This run uses the ASAP7 PDK with modified .lib files. The gates' delay, capacitance and power values were changed, so the results differ from those of the original ASAP7. The other PDK files (.lef, .gds, wire RC) are unchanged.

### src/rtl/riscv_ctrl_pkg.sv
// Shared types for the multicycle RISC-V controller: FSM states, opcodes,
// datapath select encodings and the per-state control vector.
package riscv_ctrl_pkg;

  typedef enum logic [3:0] {
    S_FETCH, S_DECODE, S_MEMADR, S_MEMREAD, S_MEMWB, S_MEMWRITE,
    S_EXECR, S_EXECI, S_ALUWB, S_JAL, S_BEQ
  } state_t;

  localparam logic [6:0] OP_LOAD  = 7'b0000011;
  localparam logic [6:0] OP_STORE = 7'b0100011;
  localparam logic [6:0] OP_RTYPE = 7'b0110011;
  localparam logic [6:0] OP_ITYPE = 7'b0010011;
  localparam logic [6:0] OP_JAL   = 7'b1101111;
  localparam logic [6:0] OP_BEQ   = 7'b1100011;

  typedef enum logic [1:0] {RES_ALUOUT = 2'b00, RES_DATA = 2'b01, RES_ALURESULT = 2'b10} result_src_t;
  typedef enum logic [1:0] {SRCA_PC = 2'b00, SRCA_OLDPC = 2'b01, SRCA_RD1 = 2'b10} alu_src_a_t;
  typedef enum logic [1:0] {SRCB_RD2 = 2'b00, SRCB_IMM = 2'b01, SRCB_FOUR = 2'b10} alu_src_b_t;
  typedef enum logic [1:0] {IMM_I = 2'b00, IMM_S = 2'b01, IMM_B = 2'b10, IMM_J = 2'b11} imm_src_t;

  typedef enum logic [2:0] {
    ALU_ADD = 3'b000, ALU_SUB = 3'b001, ALU_AND = 3'b010, ALU_OR = 3'b011, ALU_SLT = 3'b101
  } alu_control_t;

  // Which ALU operation a state asks for; DECODED defers to the alu_decoder.
  typedef enum logic [1:0] {ALUSEL_ADD, ALUSEL_SUB, ALUSEL_DECODED} alu_sel_t;

  typedef struct packed {
    logic        adr_src;
    logic        mem_write;
    logic        ir_write;
    logic        reg_write;
    logic        pc_update;
    logic        branch;
    result_src_t result_src;
    alu_src_a_t  alu_src_a;
    alu_src_b_t  alu_src_b;
    alu_sel_t    alu_sel;
  } ctrl_t;

  function automatic ctrl_t state_ctrl(state_t s);
    ctrl_t c;
    c = '0;
    case (s)
      S_FETCH: begin
        c.ir_write   = 1'b1;
        c.alu_src_b  = SRCB_FOUR;
        c.result_src = RES_ALURESULT;
        c.pc_update  = 1'b1;
      end
      S_DECODE: begin
        c.alu_src_a = SRCA_OLDPC;
        c.alu_src_b = SRCB_IMM;
      end
      S_MEMADR: begin
        c.alu_src_a = SRCA_RD1;
        c.alu_src_b = SRCB_IMM;
      end
      S_MEMREAD:  c.adr_src = 1'b1;
      S_MEMWB: begin
        c.result_src = RES_DATA;
        c.reg_write  = 1'b1;
      end
      S_MEMWRITE: begin
        c.adr_src   = 1'b1;
        c.mem_write = 1'b1;
      end
      S_EXECR: begin
        c.alu_src_a = SRCA_RD1;
        c.alu_sel   = ALUSEL_DECODED;
      end
      S_EXECI: begin
        c.alu_src_a = SRCA_RD1;
        c.alu_src_b = SRCB_IMM;
        c.alu_sel   = ALUSEL_DECODED;
      end
      S_ALUWB:    c.reg_write = 1'b1;
      S_JAL: begin
        c.alu_src_a = SRCA_OLDPC;
        c.alu_src_b = SRCB_FOUR;
        c.pc_update = 1'b1;
      end
      S_BEQ: begin
        c.alu_src_a = SRCA_RD1;
        c.alu_sel   = ALUSEL_SUB;
        c.branch    = 1'b1;
      end
      default: c = '0;
    endcase
    return c;
  endfunction

endpackage

### src/rtl/multicycle_ctrl_if.sv
// Instruction-field inputs and datapath control outputs of the multicycle controller.
interface multicycle_ctrl_if;
  logic [6:0] op;
  logic [2:0] funct3;
  logic       funct7b5;
  logic       zero;

  logic       pc_write;
  logic       adr_src;
  logic       mem_write;
  logic       ir_write;
  logic       reg_write;
  logic [1:0] result_src;
  logic [1:0] alu_src_a;
  logic [1:0] alu_src_b;
  logic [1:0] imm_src;
  logic [2:0] alu_control;
  logic       illegal_op;

  modport master (
    output op, funct3, funct7b5, zero,
    input  pc_write, adr_src, mem_write, ir_write, reg_write,
           result_src, alu_src_a, alu_src_b, imm_src, alu_control, illegal_op
  );

  modport slave (
    input  op, funct3, funct7b5, zero,
    output pc_write, adr_src, mem_write, ir_write, reg_write,
           result_src, alu_src_a, alu_src_b, imm_src, alu_control, illegal_op
  );
endinterface

### src/rtl/alu_decoder.sv
// Maps funct3/funct7b5/op to the ALU operation for R-type and I-type ALU instructions.
module alu_decoder
  import riscv_ctrl_pkg::*;
(
  input  logic [6:0]   i_op,
  input  logic [2:0]   i_funct3,
  input  logic         i_funct7b5,
  output alu_control_t o_alu_control
);

  always_comb begin
    // NOTE: default first so every path assigns the output and no latch is inferred.
    o_alu_control = ALU_ADD;
    case (i_funct3)
      3'b000:  if (i_op == OP_RTYPE && i_funct7b5) o_alu_control = ALU_SUB;
      3'b010:  o_alu_control = ALU_SLT;
      3'b110:  o_alu_control = ALU_OR;
      3'b111:  o_alu_control = ALU_AND;
      default: o_alu_control = ALU_ADD;
    endcase
  end

endmodule

### src/rtl/multicycle_ctrl.sv
// Moore FSM controller for a multicycle RISC-V datapath (lw, sw, R/I ALU, jal, beq).
// Control outputs are registered from the next state so they align with the state register.
module multicycle_ctrl
  import riscv_ctrl_pkg::*;
(
  input  logic               clk,
  input  logic               rst,
  multicycle_ctrl_if.slave   bus
);

  state_t       r_state;
  state_t       w_next;
  ctrl_t        r_ctrl;
  alu_control_t w_dec_alu;
  alu_control_t w_alu_control;
  imm_src_t     w_imm_src;

  alu_decoder u_alu_decoder (
    .i_op          (bus.op),
    .i_funct3      (bus.funct3),
    .i_funct7b5    (bus.funct7b5),
    .o_alu_control (w_dec_alu)
  );

  always_comb begin
    w_next = S_FETCH;
    case (r_state)
      S_FETCH:  w_next = S_DECODE;
      S_DECODE: begin
        case (bus.op)
          OP_LOAD, OP_STORE: w_next = S_MEMADR;
          OP_RTYPE:          w_next = S_EXECR;
          OP_ITYPE:          w_next = S_EXECI;
          OP_JAL:            w_next = S_JAL;
          OP_BEQ:            w_next = S_BEQ;
          default:           w_next = S_FETCH;
        endcase
      end
      S_MEMADR:                  w_next = (bus.op == OP_LOAD) ? S_MEMREAD : S_MEMWRITE;
      S_MEMREAD:                 w_next = S_MEMWB;
      S_EXECR, S_EXECI, S_JAL:   w_next = S_ALUWB;
      default:                   w_next = S_FETCH;
    endcase
  end

  // Reset loads FETCH selects; enables that are 1 in FETCH are masked by rst below.
  always_ff @(posedge clk or posedge rst) begin
    if (rst) begin
      // NOTE: non-blocking assignments keep state and outputs updating together at the edge.
      r_state <= S_FETCH;
      r_ctrl  <= state_ctrl(S_FETCH);
    end else begin
      r_state <= w_next;
      r_ctrl  <= state_ctrl(w_next);
    end
  end

  always_comb begin
    case (bus.op)
      OP_STORE: w_imm_src = IMM_S;
      OP_BEQ:   w_imm_src = IMM_B;
      OP_JAL:   w_imm_src = IMM_J;
      default:  w_imm_src = IMM_I;
    endcase
  end

  always_comb begin
    case (r_ctrl.alu_sel)
      ALUSEL_SUB:     w_alu_control = ALU_SUB;
      ALUSEL_DECODED: w_alu_control = w_dec_alu;
      default:        w_alu_control = ALU_ADD;
    endcase
  end

  assign bus.pc_write    = ~rst & (r_ctrl.pc_update | (r_ctrl.branch & bus.zero));
  assign bus.ir_write    = ~rst & r_ctrl.ir_write;
  assign bus.mem_write   = ~rst & r_ctrl.mem_write;
  assign bus.reg_write   = ~rst & r_ctrl.reg_write;
  assign bus.illegal_op  = ~rst & (r_state == S_DECODE) & (w_next == S_FETCH);
  assign bus.adr_src     = r_ctrl.adr_src;
  assign bus.result_src  = r_ctrl.result_src;
  assign bus.alu_src_a   = r_ctrl.alu_src_a;
  assign bus.alu_src_b   = r_ctrl.alu_src_b;
  assign bus.imm_src     = w_imm_src;
  assign bus.alu_control = w_alu_control;

endmodule

### src/flat_wrapper.sv
// flat-port wrapper written by rule: the top's interface ports become plain ports
module multicycle_ctrl_flat import riscv_ctrl_pkg::*;
  (clk, rst, bus_op, bus_funct3, bus_funct7b5, bus_zero, bus_pc_write, bus_adr_src, bus_mem_write, bus_ir_write, bus_reg_write, bus_result_src, bus_alu_src_a, bus_alu_src_b, bus_imm_src, bus_alu_control, bus_illegal_op);
  multicycle_ctrl_if bus_i ();
  input  logic clk;
  input  logic rst;
  input wire logic [$bits(bus_i.op)-1:0] bus_op;
  input wire logic [$bits(bus_i.funct3)-1:0] bus_funct3;
  input wire logic [$bits(bus_i.funct7b5)-1:0] bus_funct7b5;
  input wire logic [$bits(bus_i.zero)-1:0] bus_zero;
  output wire logic [$bits(bus_i.pc_write)-1:0] bus_pc_write;
  output wire logic [$bits(bus_i.adr_src)-1:0] bus_adr_src;
  output wire logic [$bits(bus_i.mem_write)-1:0] bus_mem_write;
  output wire logic [$bits(bus_i.ir_write)-1:0] bus_ir_write;
  output wire logic [$bits(bus_i.reg_write)-1:0] bus_reg_write;
  output wire logic [$bits(bus_i.result_src)-1:0] bus_result_src;
  output wire logic [$bits(bus_i.alu_src_a)-1:0] bus_alu_src_a;
  output wire logic [$bits(bus_i.alu_src_b)-1:0] bus_alu_src_b;
  output wire logic [$bits(bus_i.imm_src)-1:0] bus_imm_src;
  output wire logic [$bits(bus_i.alu_control)-1:0] bus_alu_control;
  output wire logic [$bits(bus_i.illegal_op)-1:0] bus_illegal_op;
  assign bus_i.op = bus_op;
  assign bus_i.funct3 = bus_funct3;
  assign bus_i.funct7b5 = bus_funct7b5;
  assign bus_i.zero = bus_zero;
  assign bus_pc_write = bus_i.pc_write;
  assign bus_adr_src = bus_i.adr_src;
  assign bus_mem_write = bus_i.mem_write;
  assign bus_ir_write = bus_i.ir_write;
  assign bus_reg_write = bus_i.reg_write;
  assign bus_result_src = bus_i.result_src;
  assign bus_alu_src_a = bus_i.alu_src_a;
  assign bus_alu_src_b = bus_i.alu_src_b;
  assign bus_imm_src = bus_i.imm_src;
  assign bus_alu_control = bus_i.alu_control;
  assign bus_illegal_op = bus_i.illegal_op;
  multicycle_ctrl u_core (.clk(clk), .rst(rst), .bus(bus_i));
endmodule
### config.mk
export PLATFORM = asap7
export DESIGN_NAME = multicycle_ctrl_flat
export DESIGN_NICKNAME = d
export VERILOG_FILES = /design/src/rtl/riscv_ctrl_pkg.sv /design/src/rtl/multicycle_ctrl_if.sv /design/src/rtl/alu_decoder.sv /design/src/rtl/multicycle_ctrl.sv /design/src/flat_wrapper.sv
export SDC_FILE = /design/constraint.sdc
export NUM_CORES = 1
export LEC_CHECK = 0
export BUFFER_PORTS_ARGS = -buffer_cell BUFx2_ASAP7_75t_R
export CORE_MARGIN = 1
export CORE_UTILIZATION = 30
export CORNER = TC
export CTS_CLUSTER_DIAMETER = 30
export DETAILED_ROUTE_END_ITERATION = 12
export GPL_ROUTABILITY_DRIVEN = 0
export RECOVER_POWER = 100
export REMOVE_ABC_BUFFERS = 1
export SYNTH_ARGS = -nofsm -noshare
export SYNTH_HDL_FRONTEND = slang
export SYNTH_SLANG_ARGS = --single-unit
export TC_NLDM_LIB_FILES = /design/modified/asap7sc7p5t_AO_RVT_TT_nldm_211120.lib /design/modified/asap7sc7p5t_INVBUF_RVT_TT_nldm_220122.lib /design/modified/asap7sc7p5t_OA_RVT_TT_nldm_211120.lib /design/modified/asap7sc7p5t_SIMPLE_RVT_TT_nldm_211120.lib /design/modified/asap7sc7p5t_SEQ_RVT_TT_nldm_220123.lib
### constraint.sdc
# times in ps, capacitances in fF
create_clock -name clk -period 750 [get_ports clk]
set_input_delay 75 -clock clk [delete_from_list [all_inputs] [get_ports clk]]
set_output_delay 75 -clock clk [all_outputs]
set_load 3 [all_outputs]
### asap7_excerpts/config.mk
# Some lines of asap7/config.mk
# A value set with ?= is a default, which the design's own settings replace.
export DONT_USE_CELLS          = *x1p*_ASAP7* *xp*_ASAP7*
export DONT_USE_CELLS          += SDF* ICG*
export PLACE_DENSITY ?= 0.60
export MIN_ROUTING_LAYER       ?= M2
export MIN_CLK_ROUTING_LAYER   ?= M4
export MAX_ROUTING_LAYER       ?= M7
### asap7_excerpts/tech.lef
# Some lines of asap7/lef/asap7_tech_1x_201209.lef
LAYER M2
  TYPE ROUTING ;
  DIRECTION HORIZONTAL ;
  WIDTH 0.018 ;
  PITCH 0.045 0.036 ;
END M2
LAYER M3
  TYPE ROUTING ;
  DIRECTION VERTICAL ;
  PITCH 0.036 ;
  WIDTH 0.018 ;
END M3
LAYER M4
  TYPE ROUTING ;
  DIRECTION HORIZONTAL ;
  PITCH 0.048 ;
  WIDTH 0.024 ;
END M4
LAYER M5
  TYPE ROUTING ;
  DIRECTION VERTICAL ;
  PITCH 0.048 ;
  WIDTH 0.024 ;
END M5
LAYER M6
  TYPE ROUTING ;
  DIRECTION HORIZONTAL ;
  PITCH 0.064 ;
  WIDTH 0.032 ;
END M6
LAYER M7
  TYPE ROUTING ;
  DIRECTION VERTICAL ;
  PITCH 0.064 ;
  WIDTH 0.032 ;
  TYPE ROUTING ;
  DIRECTION VERTICAL ;
END M7
# Some lines of asap7/lef/asap7sc7p5t_28_R_1x_220121a.lef
SITE asap7sc7p5t
  CLASS CORE ;
  SIZE 0.054 BY 0.270 ;
END asap7sc7p5t
### asap7_excerpts/setRC.tcl
# Some lines of asap7/setRC.tcl
# Resistance in kohm and capacitance in fF, per um of wire. Final timing uses extracted values instead.
set_layer_rc -layer M2 -resistance 4.62311E-02 -capacitance 1.84542E-01
set_layer_rc -layer M3 -resistance 3.63251E-02 -capacitance 1.53955E-01
set_layer_rc -layer M4 -resistance 2.03083E-02 -capacitance 1.89434E-01
set_layer_rc -layer M5 -resistance 1.93005E-02 -capacitance 1.71593E-01
set_layer_rc -layer M6 -resistance 1.18619E-02 -capacitance 1.76146E-01
set_layer_rc -layer M7 -resistance 1.25311E-02 -capacitance 1.47030E-01
set_wire_rc -signal -resistance 3.23151E-02 -capacitance 1.73323E-01
set_wire_rc -clock -resistance 5.13971E-02 -capacitance 1.44549E-01
### asap7_excerpts/modified/cells.lib
/* modified .lib: these are not the original PDK's values */
/* Excerpt of the modified library that the flow read. It holds, for a selection of cell families,
   the type with the most total area after synthesis of the first run. It also covers part of the
   worst setup path after synthesis of the first run. Some of that path's arcs have their delay
   table, with only the index points near the path's slews and loads. Further tables are examples,
   with their first few index points only. Units and nominal conditions, the same in each file, are
   given once. Everything else is left out. */
/* /design/modified/asap7sc7p5t_AO_RVT_TT_nldm_211120.lib (modified) */
library (asap7sc7p5t_AO_RVT_TT_nldm_211120) {
  delay_model : table_lookup;
  capacitive_load_unit (1,ff);
  leakage_power_unit : "1pW";
  time_unit : "1ps";
  voltage_unit : "1V";
  input_threshold_pct_fall : 50;
  input_threshold_pct_rise : 50;
  nom_voltage : 0.7;
  output_threshold_pct_fall : 50;
  output_threshold_pct_rise : 50;
  slew_lower_threshold_pct_fall : 10;
  slew_lower_threshold_pct_rise : 10;
  slew_upper_threshold_pct_fall : 90;
  slew_upper_threshold_pct_rise : 90;
  lu_table_template (delay_template_7x7_x1) {
    variable_1 : input_net_transition;
    variable_2 : total_output_net_capacitance;
  }
  cell (AO21x1_ASAP7_75t_R) {
    area : 0.08748;
    leakage_power () {
      value : 100.706;
    }
    pin (Y) {
      direction : output;
      function : "(A1 * A2) + (B)";
      timing () {
        related_pin : "A1";
        timing_sense : positive_unate;
        timing_type : combinational;
        cell_rise (delay_template_7x7_x1) {
          index_1 ("5, 10");
          index_2 ("0.72, 1.44, 2.88");
          values ( \
            "25.0745, 29.9959, 38.9388", \
            "26.7406, 31.6597, 40.5943" \
          );
        }
      }
    }
    pin (A1) {
      direction : input;
      capacitance : 0.494862;
    }
    pin (A2) {
      direction : input;
      capacitance : 0.507318;
    }
    pin (B) {
      direction : input;
      capacitance : 0.507956;
    }
  }
}
/* /design/modified/asap7sc7p5t_INVBUF_RVT_TT_nldm_220122.lib (modified) */
library (asap7sc7p5t_INVBUF_RVT_TT_nldm_211120) {
  lu_table_template (delay_template_7x7_x1) {
    variable_1 : input_net_transition;
    variable_2 : total_output_net_capacitance;
  }
  power_lut_template (power_template_7x7_x1) {
    variable_1 : input_transition_time;
    variable_2 : total_output_net_capacitance;
  }
  cell (BUFx2_ASAP7_75t_R) {
    area : 0.0729;
    leakage_power () {
      value : 61.3917;
    }
    pin (Y) {
      direction : output;
      function : "A";
      timing () {
        related_pin : "A";
        timing_sense : positive_unate;
        timing_type : combinational;
        cell_rise (delay_template_7x7_x1) {
          index_1 ("5, 10, 20");
          index_2 ("1.44, 2.88");
          values ( \
            "19.3672, 23.159", \
            "21.4002, 25.1123", \
            "25.0947, 28.8319" \
          );
        }
      }
    }
    pin (A) {
      direction : input;
      capacitance : 0.438109;
    }
  }
  cell (INVx1_ASAP7_75t_R) {
    area : 0.04374;
    leakage_power () {
      value : 29.1605;
    }
    pin (Y) {
      direction : output;
      function : "!A";
      timing () {
        related_pin : "A";
        timing_sense : negative_unate;
        timing_type : combinational;
        cell_rise (delay_template_7x7_x1) {
          index_1 ("40, 80, 160");
          index_2 ("1.44, 2.88, 5.76");
          values ( \
            "27.9431, 38.1187, 53.9486", \
            "37.9665, 52.2999, 73.3315", \
            "51.7113, 71.6324, 100.941" \
          );
        }
      }
      internal_power () {
        related_pin : "A";
        rise_power (power_template_7x7_x1) {
          index_1 ("5, 10");
          index_2 ("0.72, 1.44, 2.88");
          values ( \
            "0.0984766, 0.101053, 0.102794", \
            "0.094152, 0.0965828, 0.0973272" \
          );
        }
      }
    }
    pin (A) {
      direction : input;
      capacitance : 0.483544;
    }
  }
}
/* /design/modified/asap7sc7p5t_OA_RVT_TT_nldm_211120.lib (modified) */
library (asap7sc7p5t_OA_RVT_TT_nldm_211120) {
  lu_table_template (delay_template_7x7_x1) {
    variable_1 : input_net_transition;
    variable_2 : total_output_net_capacitance;
  }
  cell (OA211x2_ASAP7_75t_R) {
    area : 0.11664;
    leakage_power () {
      value : 85.5608;
    }
    pin (Y) {
      direction : output;
      function : "(A1 * B * C) + (A2 * B * C)";
      timing () {
        related_pin : "A1";
        timing_sense : positive_unate;
        timing_type : combinational;
        cell_rise (delay_template_7x7_x1) {
          index_1 ("5, 10, 20");
          index_2 ("1.44, 2.88");
          values ( \
            "20.3184, 23.5519", \
            "21.4066, 24.6443", \
            "23.7971, 27.023" \
          );
        }
      }
    }
    pin (A1) {
      direction : input;
      capacitance : 0.444164;
    }
    pin (A2) {
      direction : input;
      capacitance : 0.470386;
    }
    pin (B) {
      direction : input;
      capacitance : 0.358369;
    }
    pin (C) {
      direction : input;
      capacitance : 0.368053;
    }
  }
}
/* /design/modified/asap7sc7p5t_SIMPLE_RVT_TT_nldm_211120.lib (modified) */
library (asap7sc7p5t_SIMPLE_RVT_TT_nldm_211120) {
  lu_table_template (delay_template_7x7_x1) {
    variable_1 : input_net_transition;
    variable_2 : total_output_net_capacitance;
  }
  power_lut_template (power_template_7x7_x1) {
    variable_1 : input_transition_time;
    variable_2 : total_output_net_capacitance;
  }
  cell (AND3x1_ASAP7_75t_R) {
    area : 0.08748;
    leakage_power () {
      value : 50.38;
    }
    pin (Y) {
      direction : output;
      function : "(A * B * C)";
      internal_power () {
        related_pin : "C";
        rise_power (power_template_7x7_x1) {
          index_1 ("5, 10");
          index_2 ("0.72, 1.44");
          values ( \
            "0.0932653, 0.0973337", \
            "0.0901984, 0.0940803" \
          );
        }
      }
    }
    pin (A) {
      direction : input;
      capacitance : 0.560267;
    }
    pin (B) {
      direction : input;
      capacitance : 0.525364;
    }
    pin (C) {
      direction : input;
      capacitance : 0.524675;
    }
  }
  cell (AND4x1_ASAP7_75t_R) {
    area : 0.10206;
    pin (Y) {
      direction : output;
      function : "(A * B * C * D)";
      timing () {
        related_pin : "B";
        timing_sense : positive_unate;
        timing_type : combinational;
        cell_rise (delay_template_7x7_x1) {
          index_1 ("20, 40, 80");
          index_2 ("1.44, 2.88, 5.76, 11.52");
          values ( \
            "42.1152, 50.4116, 65.0237, 92.567", \
            "47.3967, 55.5578, 70.2696, 97.8358", \
            "55.1372, 63.7368, 78.686, 106.529" \
          );
        }
      }
    }
    pin (A) {
      direction : input;
      capacitance : 0.564889;
    }
    pin (B) {
      direction : input;
      capacitance : 0.524895;
    }
    pin (C) {
      direction : input;
      capacitance : 0.521839;
    }
    pin (D) {
      direction : input;
      capacitance : 0.53939;
    }
  }
  cell (NAND2x1_ASAP7_75t_R) {
    area : 0.08748;
    leakage_power () {
      value : 51.0919;
    }
    pin (Y) {
      direction : output;
      function : "(!A) + (!B)";
      timing () {
        related_pin : "A";
        timing_sense : negative_unate;
        timing_type : combinational;
        cell_rise (delay_template_7x7_x1) {
          index_1 ("5, 10");
          index_2 ("0.72, 1.44");
          values ( \
            "10.7922, 13.875", \
            "12.5762, 15.7602" \
          );
        }
      }
    }
    pin (A) {
      direction : input;
      capacitance : 0.752539;
    }
    pin (B) {
      direction : input;
      capacitance : 0.752652;
    }
  }
  cell (NOR2x1_ASAP7_75t_R) {
    area : 0.08748;
    leakage_power () {
      value : 63.1884;
    }
    pin (Y) {
      direction : output;
      function : "(!A * !B)";
    }
    pin (A) {
      direction : input;
      capacitance : 0.700952;
    }
    pin (B) {
      direction : input;
      capacitance : 0.712026;
    }
  }
  cell (NOR3x1_ASAP7_75t_R) {
    area : 0.16038;
    pin (Y) {
      direction : output;
      function : "(!A * !B * !C)";
      timing () {
        related_pin : "B";
        timing_sense : negative_unate;
        timing_type : combinational;
        cell_fall (delay_template_7x7_x1) {
          index_1 ("20, 40, 80");
          index_2 ("2.88, 5.76, 11.52");
          values ( \
            "25.2185, 35.7245, 56.4198", \
            "32.885, 43.6251, 64.0657", \
            "43.9265, 57.9138, 79.9251" \
          );
        }
      }
    }
    pin (A) {
      direction : input;
      capacitance : 0.921088;
    }
    pin (B) {
      direction : input;
      capacitance : 0.894747;
    }
    pin (C) {
      direction : input;
      capacitance : 0.86464;
    }
  }
  cell (OR3x1_ASAP7_75t_R) {
    area : 0.08748;
    leakage_power () {
      value : 49.3933;
    }
    pin (Y) {
      direction : output;
      function : "(A) + (B) + (C)";
      timing () {
        related_pin : "A";
        timing_sense : positive_unate;
        timing_type : combinational;
        cell_rise (delay_template_7x7_x1) {
          index_1 ("5, 10");
          index_2 ("0.72, 1.44, 2.88");
          values ( \
            "14.3691, 17.6742, 23.9552", \
            "16.1788, 19.4777, 25.7686" \
          );
        }
      }
    }
    pin (A) {
      direction : input;
      capacitance : 0.384481;
    }
    pin (B) {
      direction : input;
      capacitance : 0.35949;
    }
    pin (C) {
      direction : input;
      capacitance : 0.359676;
    }
  }
  cell (TIEHIx1_ASAP7_75t_R) {
    area : 0.04374;
    leakage_power () {
      value : 0.692698;
    }
    pin (H) {
      direction : output;
      function : "1";
    }
  }
  cell (XNOR2x1_ASAP7_75t_R) {
    area : 0.17496;
    leakage_power () {
      value : 162.644;
    }
    pin (Y) {
      direction : output;
      function : "(A * B) + (!A * !B)";
      timing () {
        related_pin : "A";
        timing_sense : positive_unate;
        timing_type : combinational;
        when : "B";
        cell_rise (delay_template_7x7_x1) {
          index_1 ("5, 10");
          index_2 ("0.72, 1.44, 2.88");
          values ( \
            "19.0603, 21.209, 24.6376", \
            "20.4798, 22.534, 26.0414" \
          );
        }
      }
    }
    pin (A) {
      direction : input;
      capacitance : 1.09408;
    }
    pin (B) {
      direction : input;
      capacitance : 1.09177;
    }
  }
}
/* /design/modified/asap7sc7p5t_SEQ_RVT_TT_nldm_220123.lib (modified) */
library (asap7sc7p5t_SEQ_RVT_TT_nldm_220123) {
  lu_table_template (delay_template_7x7) {
    variable_1 : input_net_transition;
    variable_2 : total_output_net_capacitance;
  }
  power_lut_template (passive_power_template_7x1) {
    variable_1 : input_transition_time;
  }
  cell (DFFASRHQNx1_ASAP7_75t_R) {
    area : 0.37908;
    leakage_power () {
      value : 227.958;
    }
    pin (QN) {
      direction : output;
      function : "IQN";
      timing () {
        related_pin : "CLK";
        timing_sense : non_unate;
        timing_type : rising_edge;
        cell_fall (delay_template_7x7) {
          index_1 ("5, 10, 20");
          index_2 ("0.72, 1.44, 2.88");
          values ( \
            "75.8586, 84.2929, 97.4633", \
            "78.3403, 86.794, 99.9708", \
            "83.2085, 91.6645, 104.844" \
          );
        }
      }
    }
    pin (CLK) {
      direction : input;
      capacitance : 0.314771;
      internal_power () {
        when : "(!D * !RESETN * !SETN * !QN)";
        rise_power (passive_power_template_7x1) {
          index_1 ("5, 10");
          values ( \
            "0.19759, 0.19544" \
          );
        }
      }
    }
    pin (D) {
      direction : input;
      capacitance : 0.381942;
    }
    pin (RESETN) {
      direction : input;
      capacitance : 0.503057;
    }
    pin (SETN) {
      direction : input;
      capacitance : 0.734026;
    }
    ff (IQN,IQNN) {
      clear : "!SETN";
      clocked_on : "CLK";
      next_state : "!D";
      preset : "!RESETN";
    }
  }
}
Results with the modified .lib:
# == Cells and area after synthesis of the first run, for the excerpt's cell types ==
# synth_cell_usage
cell,count,total_area_um2
DFFASRHQNx1,15,5.686
AND3x1,10,0.875
INVx1,20,0.875
AND4x1,6,0.612
AO21x1,7,0.612
BUFx2,8,0.583
NOR2x1,6,0.525
NOR3x1,2,0.321
NAND2x1,2,0.175
XNOR2x1,1,0.175
OA211x2,1,0.117
OR3x1,1,0.087
TIEHIx1,1,0.044
types not in the excerpt (12),19,2.493
total,99,13.180

# == Cell delays on the worst setup path before layout of the first run ==
# Ideal clock, no wire load.
# synth_launch
kind,reg2out
launch_clk_at_ps,0.0
# synth_arcs
cell,arc,edges,input_slew_ps,load_cap_fF,arc_delay_ps
DFFASRHQNx1,CLK->QN,rise->fall,0.0,2.14,88.1
INVx1,A->Y,fall->rise,47.5,1.57,30.9
AND4x1,B->Y,rise->rise,35.4,3.27,56.4
AND5x1,D->Y,rise->rise,44.2,2.17,61.8
NOR3x1,B->Y,rise->fall,34.7,3.96,34.9
AND5x1,C->Y,fall->fall,41.9,3.00,49.0
# synth_capture
arrival_ps,321.1
required_ps,675.0
setup_slack_ps,353.9

Results with the modified .lib:
==> out/qor.csv, run 1 <==
stage,metric,value,unit
cts,clock tree from TritonCTS,built,
die,width of the chip,8.63,um
drt,Antenna Violating Nets Remaining,0,
min_path,type of the worst min-delay path,in2async,
global_routing,aggregate global-route resource usage,0.0420,
power_and_ir_drop,worst-case vdd ir drop,0.594,mV
setup_path,cells along the critical path,"INVx1, AND4x1, AND5x1, NOR3x1, AND5x1, BUFx2",
power_and_ir_drop,Logic pwr share,0.498,
drt,wire per inst,1.29,um
power_and_ir_drop,internal power summed over all cells,34.9,uW
sta,endpoints failing setup,0,
sta,setup slack after layout,255,ps
synth,"Async S/R FF share, synth",1.00,
cts,post-cts gate resize count,0,
global_routing,wire length of the first global-routing pass,400,um
placed_design,count of placed standard cells including taps,181,
cts,CTS Buf Count,3,
sta,Worst Clk Skew,2.49,ps
die,starting density of the core,0.309,
global_routing,maximum number of pins on one net before global-route repair,18,
cts,clock latency on the worst-skew pair,44,ps
die,overall die area,74.4,um^2
cts,hold buffer count at cts,0,
global_routing,global-route congestion overflow total,0,
sta,minimum clock period after layout,495,ps
drt,1st-iter DRT viols,14,
sta,relative slew slack,0.544,
synth,average cell area after synthesis,0.133,um^2
outcome,result of the run,completed,
global_routing,via count of the first global-routing pass,913,
drt,M4 routed wirelength,24,um
sta,part of the cycle the worst path needs,0.660,
setup_path,slowest library cell on the worst path,DFFASRHQNx1,
sta,post-route setup TNS,0,ps
sta,Fmax,2.02,GHz
synth,number of storage elements in the synthesis netlist,15,
drt,iteration count of the initial detailed-routing pass,2,
power_and_ir_drop,relative contribution of sequential cells to total power,0.325,
power_and_ir_drop,net switching power,25.1,uW
drt,routed wire length on M3,114,um
die,ports placed on the boundary,31,
power_and_ir_drop,power density of the placed cells,3570,nW/um^2
sta,unrepaired setup endpoints after global routing,no,
synth,synthesized instance count,99,
synth,Synth Cell Area,13.2,um^2
synth,most common flop cell mapped by yosys,DFFASRHQNx1,
final_layout,final antenna diode count,0,
die,# rows,24,
final_layout,nets@finish,152,
final_layout,"non-filler cells, final",185,
synth,fraction of the yosys area taken by sequential cells,0.431,
setup_path,critical path arrival,420,ps
setup_path,kind of end point of the critical path,primary output,
cts,H-tree level count,1,
drt,DR vias,920,
sta,max-slew violation count,0,
synth,Cell variety after synth,25,
setup_path,CP Launch Type,register,
cts,library cell used as clock root buffer,BUFx2,
cts,number of buffers on the longest clock path,2,
setup_path,biggest cell delay along the critical path,102,ps
drt,M2 routed wirelength after detailed routing,82,um
setup_path,type of the setup path with the least slack,reg2out,
sta,Tightest Pin Transition,146,ps
placed_design,post-detailed-placement half-perimeter wirelength,203,um
final_layout,area added between synthesis and finish,27.3,%
drt,Avg Vias per Cell,4.97,
cts,clock slew seen by the registers of the worst setup and hold paths,23,ps
placed_design,# port buffers,30,
synth,YS warnings,1,
cts,post-CTS setup-driven buffer insertion count,0,
drt,final wirelength,238,um
die,core outline area,42.7,um^2
power_and_ir_drop,Clock power frac,0.177,
die,die span in y,8.63,um
final_layout,share of post-route cells with drive strength above 1,0.321,
drt,highest layer used for signal routing,M5,
setup_path,crit path max fanout,7,
sta,hold violation count in the final report,0,
power_and_ir_drop,Leakage,6.60,nW
power_and_ir_drop,Net Sw Frac,0.418,
sta,WHS,51.5,ps
setup_path,Worst EP required,675,ps
run,number of max-cap violations,0,
cts,number of sinks handled by clock tree synthesis,15,
placed_design,DP Worst Slack,316,ps
drt,DRC violations left,0,
setup_path,most frequent cell on the critical path,AND5x1,
[cell usage after synthesis (2+ instances only)]
cell         number  area, um^2
INVx1            20       0.875
DFFASRHQNx1      15        5.69
AND3x1           10       0.875
BUFx2             8       0.583
AO21x1            7       0.612
AND4x1            6       0.612
NOR2x1            6       0.525
AND2x2            5       0.437
AND5x1            3       0.350
AO31x2            2       0.467
NAND2x1           2       0.175
NOR3x1            2       0.321
[stage by stage]
step | power (mW) | instance area (um^2) | utilization
after floorplan | 0.0410 | 13.0 | -
after global placement | 0.0495 | 16.6 | 0.388
after detailed placement | 0.0500 | 16.6 | 0.388
after CTS | 0.0605 | 16.9 | 0.395
after global routing | 0.0629 | 16.8 | 0.393
final | 0.0599 | 16.8 | 0.393
[cell usage in the layout (no fill, tap or decap)]
cell / n
BUFx2: 34
INVx1: 21
DFFASRHQNx1: 15
TIEHIx1: 15
AND3x1: 10
AO21x1: 7
AND2x2: 6
AND4x1: 6
NOR2x1: 6
AND5x1: 3
NAND2x1: 2
NOR3x1: 2
AO31x2: 2
XNOR2x1: 1
AND5x2: 1
OR3x1: 1
AO221x1: 1
AO22x1: 1
OAI21x1: 1
OA211x2: 1
AOI21x1: 1
[worst paths after layout]
kind                              startpoint                      end  slack [ps]  depth (start not counted)
max                        u_core.r_state[0]           bus_illegal_op         255                          6
min                                      rst  u_core.bus.alu_src_b[0]          51                          2
max reg2reg                u_core.r_state[0]  u_core.bus.alu_src_b[0]         389                          6
min reg2reg                u_core.r_state[0]        u_core.r_state[2]         105                          2
max in group asynchronous                rst         u_core.r_ctrl[9]         605                          2
min in group clk                   bus_op[4]         u_core.r_ctrl[1]          78                          3
[kinds of logic after synthesis]
group,synth area share
and+or+nand+nor,0.290
DFF,0.431
xor gates and xnor gates,0.0133
buffers and inverters,0.133
other,0.00332
AOI/OAI and AO/OA,0.129
[flip-flops by register name, summed over array words and instances (netlist names)]
name	flops
u_core.bus.alu_src_b	1
u_core.bus.alu_src_a	2
u_core.bus.adr_src	1
u_core.r_state	4
u_core.bus.result_src	1
u_core.r_ctrl	6
[per-layer routing]
layer	vias up	global-route usage
M7	-	0
M6	0	0
M5	0	0.0245
M4	18	0.0185
M3	65	0.0822
M2	457	0.0807
M1	380	-
[area by class of cell]
| class | instances | area, um^2 |
|---|---|---|
| well taps | 48 | 1.40 |
| clock buffers | 4 | 0.292 |
| multi-input cells | 52 | 5.64 |
| repair buffers | 30 | 2.19 |
| tie cells | 15 | 0.656 |
| flip-flops and latches | 15 | 5.69 |
| fillers | 212 | 25.9 |
| inverters | 21 | 0.919 |
[power groups by stage]
stage / clock network, mW / registers [mW] / logic (mW)
floorplan: 0 / 0.0197 / 0.0213
global placement: 0 / 0.0198 / 0.0297
detailed placement: 0 / 0.0199 / 0.0300
CTS: 0.0109 / 0.0195 / 0.0301
global route: 0.0116 / 0.0198 / 0.0314
finish: 0.0106 / 0.0195 / 0.0298
[worst max-delay path, delay by kind of cell (launching register included)]
kind / cells / cell delay [ps]
buf+inv: 2 / 63
simple gates: 4 / 209
flops: 1 / 102
Power figures use the tool's default switching activity.
==> inputs of run 2 (changes only) <==
--- a/config.mk
+++ b/config.mk
@@ -5,6 +5,7 @@
 export SDC_FILE = /design/constraint.sdc
 export NUM_CORES = 1
 export LEC_CHECK = 0
+export ABC_AREA = 1
 export BUFFER_PORTS_ARGS = -buffer_cell BUFx2_ASAP7_75t_R
 export CORE_MARGIN = 1
 export CORE_UTILIZATION = 30
==> constraint.sdc (replaced) <==
# times in ps, capacitances in fF
create_clock -name clk -period 460 [get_ports clk]
set_input_delay 46 -clock clk [delete_from_list [all_inputs] [get_ports clk]]
set_output_delay 46 -clock clk [all_outputs]
set_load 3 [all_outputs]
Results with the modified .lib:
==> run 2 against run 1 <==
  * Synthesized cell count increased by 23%
  * Flip-flop and latch count did not move
  * Global-route usage down 0.19 points
  * Final cell count increased by 16%
  * Wire length is 8.0% higher
  * Hold slack worse by 29 ps
  * Combinational power grew 98%
  * Count of clock-buffer cells in the layout is the same
  * Via count increased by 8.4%
  * First-iteration DRC count grew 36%
  * Power up 83%
==> out/qor.csv, run 2 <==
stage,metric,value,unit,change
global_routing,M3 track demand over resource,0.0765,,-0.00569
setup_path,start of the worst register-to-register path,u_core.r_state[0],,
final_layout,register containing the most flip-flops in the final layout,u_core.r_ctrl,,
global_routing,global-route congestion overflow total,0,,unchanged
final_layout,max reg flops,6,,unchanged
final_layout,area added between synthesis and finish,24.4,%,
sta,max-slew violation count,0,,unchanged
synth,leading post-synthesis cells by cell area,"DFFASRHQNx1 37%, NAND2x1 8.0%, NOR2x1 8.0%",,
die,ports placed on the boundary,31,,unchanged
die,# rows,26,,+8.3%
sta,Tightest Pin Transition,151,ps,+4.89 ps
die,width of the chip,9.14,um,+6.0%
power_and_ir_drop,overall power,110,uW,+83%
cts,number of sinks handled by clock tree synthesis,15,,unchanged
global_routing,Top Usage Layer GRT,M2,,
placed_design,post-detailed-placement half-perimeter wirelength,229,um,+13%
min_path,type of the worst min-delay path,in2async,,
global_routing,global routing usage on M2,0.0865,,+0.00587
final_layout,nets@finish,177,,+16%
cts,hold buffer count at cts,0,,unchanged
cts,library cell used as clock root buffer,BUFx2,,
global_routing,wire length of the first global-routing pass,444,um,+11%
power_and_ir_drop,net switching power,52.8,uW,+110%
power_and_ir_drop,power density of the placed cells,5750,nW/um^2,+61%
die,core outline area,49.7,um^2,+16%
global_routing,aggregate global-route resource usage,0.0400,,-0.00193
cts,CTS Buf Count,3,,unchanged
final_layout,"top library cells by usage in the layout, fill and taps aside","34 x BUFx2, 26 x INVx1, 16 x NOR2x1",,
synth,Synth Cell Area,15.3,um^2,+16%
synth,most numerous cell types in the synthesized netlist,"24 x INVx1, 15 x DFFASRHQNx1, 14 x NAND2x1, 14 x NOR2x1, 10 x OAI21x1",,
synth,Cell variety after synth,24,,-4.0%
synth,fraction of the yosys area taken by sequential cells,0.371,,-0.0600
run,number of max-cap violations,0,,unchanged
global_routing,maximum number of pins on one net before global-route repair,18,,unchanged
setup_path,Critical Path Start,u_core.r_state[0],,
cts,post-CTS setup-driven buffer insertion count,0,,unchanged
synth,most frequent cell after synthesis,INVx1,,
sta,part of the cycle the worst path needs,0.895,,
final_layout,area used by sequential logic in the layout,5.69,um^2,unchanged
die,starting density of the core,0.308,,-0.000455
sta,relative slew slack,0.529,,-0.0153
power_and_ir_drop,worst-case vdd ir drop,1.01,mV,+71%
setup_path,crit path max fanout,4,,-3
sta,post-route setup TNS,0,ps,unchanged
drt,Antenna Violating Nets Remaining,0,,unchanged
power_and_ir_drop,relative contribution of sequential cells to total power,0.302,,-0.023
synth,area fraction of the dominant cell type after synthesis,0.371,,-0.0600
power_and_ir_drop,Logic pwr share,0.539,,+0.041
cts,clock latency on the worst-skew pair,45,ps,about the same
final_layout,share of post-route cells with drive strength above 1,0.302,,-0.0187
synth,"Async S/R FF share, synth",1.00,,unchanged
drt,DRC violations left,0,,unchanged
synth,YS warnings,1,,unchanged
power_and_ir_drop,Net Sw Frac,0.482,,+0.0642
synth,most common flop cell mapped by yosys,DFFASRHQNx1,,
setup_path,CP Launch Type,register,,
setup_path,kind of end point of the critical path,primary output,,
final_layout,"commonest non-fill, non-tap cell in the layout",BUFx2,,
sta,unrepaired setup endpoints after global routing,no,,
outcome,result of the run,completed,,
cts,clock tree from TritonCTS,built,,
cts,clock slew seen by the registers of the worst setup and hold paths,24,ps,about the same
drt,Avg Vias per Cell,4.66,,-6.3%
drt,1st-iter DRT viols,19,,+5
power_and_ir_drop,Clock power frac,0.160,,-0.017
final_layout,fillers,272,,+28%
drt,wire per inst,1.20,um,-6.7%
synth,cell type with the largest total area after synthesis,DFFASRHQNx1,,
sta,Fmax,2.43,GHz,
final_layout,final antenna diode count,0,,unchanged
die,overall die area,83.6,um^2,+12%
sta,Worst Clk Skew,3.23,ps,+0.742 ps
final_layout,area of the multi-input gates,7.29,um^2,+29%
cts,number of buffers on the longest clock path,2,,unchanged
synth,average cell area after synthesis,0.125,um^2,-5.7%
placed_design,count of placed standard cells including taps,210,,+16%
setup_path,Worst EP required,414,ps,-261 ps
setup_path,critical path arrival,366,ps,-54 ps
setup_path,type of the setup path with the least slack,reg2out,,
drt,DR vias,997,,+8.4%
power_and_ir_drop,internal power summed over all cells,56.7,uW,+63%
placed_design,# port buffers,30,,unchanged
die,die span in y,9.14,um,+6.0%
drt,iteration count of the initial detailed-routing pass,2,,unchanged
sta,hold violation count in the final report,0,,unchanged
cts,post-cts gate resize count,0,,unchanged
global_routing,via count of the first global-routing pass,1020,,+12%
sta,minimum clock period after layout,412,ps,
global_routing,M4 Use GR,0.0153,,-0.00318
power_and_ir_drop,Leakage,7.45,nW,+13%
cts,H-tree level count,1,,unchanged
synth,number of storage elements in the synthesis netlist,15,,unchanged
drt,final wirelength,257,um,+8.0%
final_layout,"non-filler cells, final",214,,+16%
synth,synthesized instance count,122,,+23%
sta,endpoints failing setup,0,,unchanged
==> run 2: cell types whose count changed in the layout (fill, tap and decap cells not counted), sizes merged, moves of 2 or more <==
| cell | delta |
|---|---|
| AND2 | -3 |
| AND3 | -7 |
| AND4 | -5 |
| AND5 | -4 |
| AO21 | -5 |
| AO31 | -2 |
| INV | +9 |
| NAND2 | +17 |
| NAND3 | +4 |
| NOR2 | +13 |
| OAI21 | +9 |
==> run 2: cells by family after synthesis <==
kind of cell,after synthesis,synth area share
buffers and inverters,38,0.138
other,1,0.00286
AO/OA/AOI/OAI,14,0.105
flip-flops,15,0.371
AND/OR/NAND/NOR,54,0.383
==> run 2: worst paths after layout <==
check                                                to  slack (ps)  depth (start not counted)
min in group clk                      u_core.r_state[1]          34                          4
worst max-delay path                     bus_illegal_op          48                          9
worst max register to register         u_core.r_ctrl[8]         144                          8
max in group asynchronous             u_core.r_ctrl[11]         342                          2
worst min register to register        u_core.r_ctrl[10]          83                          1
worst min-delay path            u_core.bus.alu_src_a[1]          22                          2
==> run 2: area by class of cell <==
type | instances | share of cell area
clock buffers | 4 | 0.0153
repair buffers | 30 | 0.115
inverters | 30 | 0.0743
multi-input cells | 68 | 0.383
tie cells | 15 | 0.0345
well taps | 52 | 0.0796
flip-flops and latches | 15 | 0.299
==> run 2: per-layer routing <==
| layer | routed length (um) | up-vias |
|---|---|---|
| M1 | - | 421 |
| M2 | 110 | 528 |
| M5 | 8 | 0 |
| M3 | 119 | 40 |
| M7 | 0 | - |
| M6 | 0 | 0 |
| M4 | 18 | 8 |
==> run 2: power by group through the flow <==
| stage | combinational (mW) | sequential, mW | clock (mW) |
|---|---|---|---|
| after floorplan | 0.0456 | 0.0340 | 0 |
| after global placement | 0.0602 | 0.0344 | 0 |
| after detailed placement | 0.0610 | 0.0346 | 0 |
| after CTS | 0.0611 | 0.0339 | 0.0179 |
| after global routing | 0.0627 | 0.0336 | 0.0193 |
| final | 0.0590 | 0.0330 | 0.0175 |
==> run 2: critical path, cell delays in order, from the launching register on <==
cell and delay, ps:
DFFASRHQNx1 108, INVx1 50, NAND2x2 16, NOR2x2 22
INVx4 16, OAI21x1 17, NOR2x1 23, NAND2x2 25
NOR2x2 12, BUFx2 29
==> run 2: per-stage QoR <==
| stage | worst slack, ps | util | hold slack [ps] | instance area [um^2] |
|---|---|---|---|---|
| 2_1_floorplan | 158 | - | 45.2 | 15.3 |
| 3_3_place_gp | 126 | 0.382 | 78.3 | 19.0 |
| 3_5_place_dp | 120 | 0.382 | 79.3 | 19.0 |
| 4_1_cts | 62.9 | 0.388 | 24.2 | 19.3 |
| 5_1_grt | 28.3 | 0.383 | 24.2 | 19.0 |
| 6_report | 48.3 | 0.383 | 22.1 | 19.0 |
==> inputs of run 3 (changes only) <==
--- a/config.mk
+++ b/config.mk
@@ -17,5 +17,7 @@
 export REMOVE_ABC_BUFFERS = 1
 export SYNTH_ARGS = -nofsm -noshare
 export SYNTH_HDL_FRONTEND = slang
+export SYNTH_HIERARCHICAL = 1
+export SYNTH_MINIMUM_KEEP_SIZE = 0
 export SYNTH_SLANG_ARGS = --single-unit
 export TC_NLDM_LIB_FILES = /design/modified/asap7sc7p5t_AO_RVT_TT_nldm_211120.lib /design/modified/asap7sc7p5t_INVBUF_RVT_TT_nldm_220122.lib /design/modified/asap7sc7p5t_OA_RVT_TT_nldm_211120.lib /design/modified/asap7sc7p5t_SIMPLE_RVT_TT_nldm_211120.lib /design/modified/asap7sc7p5t_SEQ_RVT_TT_nldm_220123.lib
Results with the modified .lib:
==> run 3 against run 2 <==
  * Combinational power is essentially flat
  * Worst setup slack better by 1.1 ps
  * Hold slack improved by 0.31 ps
  * Core utilization up 0.060 points
  * Count of clock-buffer cells in the layout fell by 1
  * Clock power shrank 9%
  * Global-route usage decreased by 0.30 points
  * Sequential share of layout area decreased by 0.71 points
  * Critical path depth grew 1
  * Flip-flop and latch count unchanged
  * Critical endpoint unchanged
  * Non-clock buffer count is the same
==> out/qor.csv, run 3 <==
stage,metric,value,unit,change
sta,minimum clock period after layout,411,ps,-1.13 ps
final_layout,nets@finish,182,,+2.8%
placed_design,post-detailed-placement half-perimeter wirelength,224,um,-2.0%
cts,post-cts gate resize count,0,,unchanged
final_layout,final design area excluding fillers,19.5,um^2,+2.4%
cts,H-tree level count,1,,unchanged
setup_path,cells along the critical path,"INVx1, NOR2x1, INVx1, NOR2x1, OAI21x1, OAI21x1, INVx5, NAND2x2, NOR3x2, BUFx2",,
die,width of the chip,9.28,um,+1.5%
setup_path,cell depth of the worst setup path,10,,+1
setup_path,start of the worst register-to-register path,u_core/r_state[1],,
cts,post-CTS setup-driven buffer insertion count,0,,unchanged
synth,Synth Cell Area,15.9,um^2,+3.8%
synth,YS warnings,34,,+33
setup_path,crit path max fanout,5,,+1
setup_path,buffer and inverter count on the worst path,4,,+1
synth,cell type with the largest total area after synthesis,DFFASRHQNx1,,
outcome,result of the run,completed,,
cts,number of sinks handled by clock tree synthesis,15,,unchanged
sta,part of the cycle the worst path needs,0.893,,-0.00246
global_routing,wire length of the first global-routing pass,407,um,-8.3%
power_and_ir_drop,Leakage,7.80,nW,+4.6%
die,# rows,26,,unchanged
synth,most frequent cell after synthesis,INVx1,,
setup_path,slowest library cell on the worst path,DFFASRHQNx1,,
setup_path,Worst EP required,414,ps,about the same
power_and_ir_drop,power density of the placed cells,5540,nW/um^2,-3.7%
final_layout,area added between synthesis and finish,22.8,%,
global_routing,global routing usage on M2,0.0730,,-0.0135
drt,wire per inst,1.15,um,-4.6%
cts,CTS Buf Count,3,,unchanged
final_layout,share of post-route cells with drive strength above 1,0.293,,-0.00906
die,overall die area,86.1,um^2,+3.0%
setup_path,biggest cell delay along the critical path,87,ps,-20 ps
sta,relative slew slack,0.575,,+0.0457
synth,area fraction of the dominant cell type after synthesis,0.358,,-0.0136
setup_path,critical path arrival,365,ps,about the same
die,core outline area,50.8,um^2,+2.3%
sta,Tightest Pin Transition,136,ps,-14.6 ps
sta,unrepaired setup endpoints after global routing,no,,
placed_design,DP Worst Slack,129,ps,+9.29 ps
drt,final wirelength,251,um,-2.3%
placed_design,count of placed standard cells including taps,215,,+2.4%
synth,"Async S/R FF share, synth",1.00,,unchanged
global_routing,M4 Use GR,0.0156,,+0.000255
sta,Fmax,2.44,GHz,+0.28%
synth,average cell area after synthesis,0.127,um^2,+1.3%
placed_design,# port buffers,30,,unchanged
run,number of max-cap violations,0,,unchanged
setup_path,number of cells traversed by the worst register-to-register path,9,,+1
drt,1st-iter DRT viols,34,,+15
min_path,type of the worst min-delay path,in2async,,
synth,most common flop cell mapped by yosys,DFFASRHQNx1,,
drt,Avg Vias per Cell,4.60,,-1.3%
synth,Cell variety after synth,20,,-17%
global_routing,Top Usage Layer GRT,M2,,
setup_path,kind of end point of the critical path,primary output,,
global_routing,via count of the first global-routing pass,993,,-2.6%
cts,clock latency on the worst-skew pair,44,ps,about the same
setup_path,type of the setup path with the least slack,reg2out,,
power_and_ir_drop,overall power,108,uW,-1.3%
drt,DRC violations left,0,,unchanged
final_layout,fillers,282,,+3.7%
global_routing,maximum number of pins on one net before global-route repair,17,,-1
setup_path,CP Launch Type,register,,
final_layout,register containing the most flip-flops in the final layout,u_core/r_ctrl,,
power_and_ir_drop,worst-case vdd ir drop,1.34,mV,+32%
die,die span in y,9.28,um,+1.5%
setup_path,kind of cell with the highest combined delay on the critical path,buffers and inverters,,
sta,Worst Clk Skew,2.43,ps,-0.798 ps
die,starting density of the core,0.313,,+0.00457
setup_path,end of the worst register-to-register path,u_core/r_ctrl[11],,
sta,hold violation count in the final report,0,,unchanged
final_layout,max reg flops,5,,-1
drt,iteration count of the initial detailed-routing pass,2,,unchanged
sta,max-slew violation count,0,,unchanged
synth,fraction of the yosys area taken by sequential cells,0.358,,-0.0136
final_layout,final antenna diode count,0,,unchanged
synth,most numerous cell types in the synthesized netlist,"22 x INVx1, 17 x NOR2x1, 15 x DFFASRHQNx1, 13 x NAND2x1, 10 x OAI21x1",,
global_routing,M3 track demand over resource,0.0709,,-0.00559
cts,hold buffer count at cts,0,,unchanged
global_routing,aggregate global-route resource usage,0.0371,,-0.00298
setup_path,Reg2Reg Setup Slack,149,ps,+5 ps
final_layout,"commonest non-fill, non-tap cell in the layout",BUFx2,,
drt,DR vias,1007,,+1.0%
final_layout,"non-filler cells, final",219,,+2.3%
cts,number of buffers on the longest clock path,2,,unchanged
sta,endpoints failing setup,0,,unchanged
cts,clock slew seen by the registers of the worst setup and hold paths,24,ps,about the same
synth,leading post-synthesis cells by cell area,"DFFASRHQNx1 36%, NOR2x1 9.4%, NAND2x2 7.3%",,
setup_path,capture point of the worst path,bus_illegal_op,,
sta,setup slack after layout,49.4,ps,+1.13 ps
placed_design,dpl cell area,19.8,um^2,+4.1%
drt,Antenna Violating Nets Remaining,0,,unchanged
final_layout,"top library cells by usage in the layout, fill and taps aside","33 x BUFx2, 26 x INVx1, 21 x NOR2x1, 16 x NAND2x1",,
die,ports placed on the boundary,31,,unchanged
global_routing,global-route congestion overflow total,0,,unchanged
synth,synthesized instance count,125,,+2.5%
final_layout,largest registers in the final layout,"u_core/r_ctrl x5, u_core/r_state x4",,
setup_path,Critical Path Start,u_core/r_state[1],,
synth,number of storage elements in the synthesis netlist,15,,unchanged
cts,library cell used as clock root buffer,BUFx2,,
cts,clock tree from TritonCTS,built,,
sta,post-route setup TNS,0,ps,unchanged
run 3: changes by cell type in the layout (fill, tap and decap cells not counted), sizes merged, moves of 2 or more:
cell and delta:
AND2 -2, INV +2, NAND2 +2, NAND3 -2
NOR2 +5, OR3 +5
run 3: per-stage QoR:
stage	hold WS [ps]	util
floorplan	43.3	-
global placement	81.7	0.389
detailed placement	81.6	0.389
CTS	25.1	0.395
global route	26.8	0.384
finish	22.4	0.384
run 3: kinds of logic after synthesis:
group	after synthesis	share of synthesized area
buf+inv	37	0.134
flops	15	0.358
other cells	1	0.00275
compound gates	12	0.0844
simple gates	60	0.421
run 3: layer usage:
| metal | vias to the layer above | wire (um) |
|---|---|---|
| M7 | - | 0 |
| M6 | 0 | 0 |
| M5 | 0 | 21 |
| M4 | 24 | 18 |
| M3 | 53 | 118 |
| M2 | 500 | 92 |
| M1 | 430 | - |
run 3: how the worst min path moves through the flow:
stage | slack (ps) | cells after the start | start | endpoint
after floorplan | 43 | 1 | rst | u_core/bus.adr_src
after global placement | 82 | 2 | rst | u_core/r_ctrl[12]
after detailed placement | 82 | 2 | rst | u_core/r_state[3]
after CTS | 25 | 2 | rst | u_core/r_ctrl[12]
after global routing | 27 | 2 | rst | u_core/r_ctrl[12]
final | 22 | 2 | rst | u_core/r_state[3]
run 3: cell type report:
type | instances | area, um^2 | area share
clock buffer | 3 | 0.219 | 0.0112
sequential | 15 | 5.69 | 0.291
inverter | 31 | 1.56 | 0.0800
clock inverter | 1 | 0.0583 | 0.00299
tie | 15 | 0.656 | 0.0336
timing repair buffer | 30 | 2.19 | 0.112
tap | 52 | 1.52 | 0.0777
multi-input combinational | 72 | 7.63 | 0.391
run 3: power breakdown:
part | total [mW] | internal [mW] | leakage, nW | switching, mW
clock network | 0.0160 | 0.00678 | 0.121 | 0.00922
registers | 0.0334 | 0.0293 | 1.82 | 0.00407
logic | 0.0587 | 0.0195 | 5.85 | 0.0392
total | 0.108 | 0.0556 | 7.80 | 0.0525
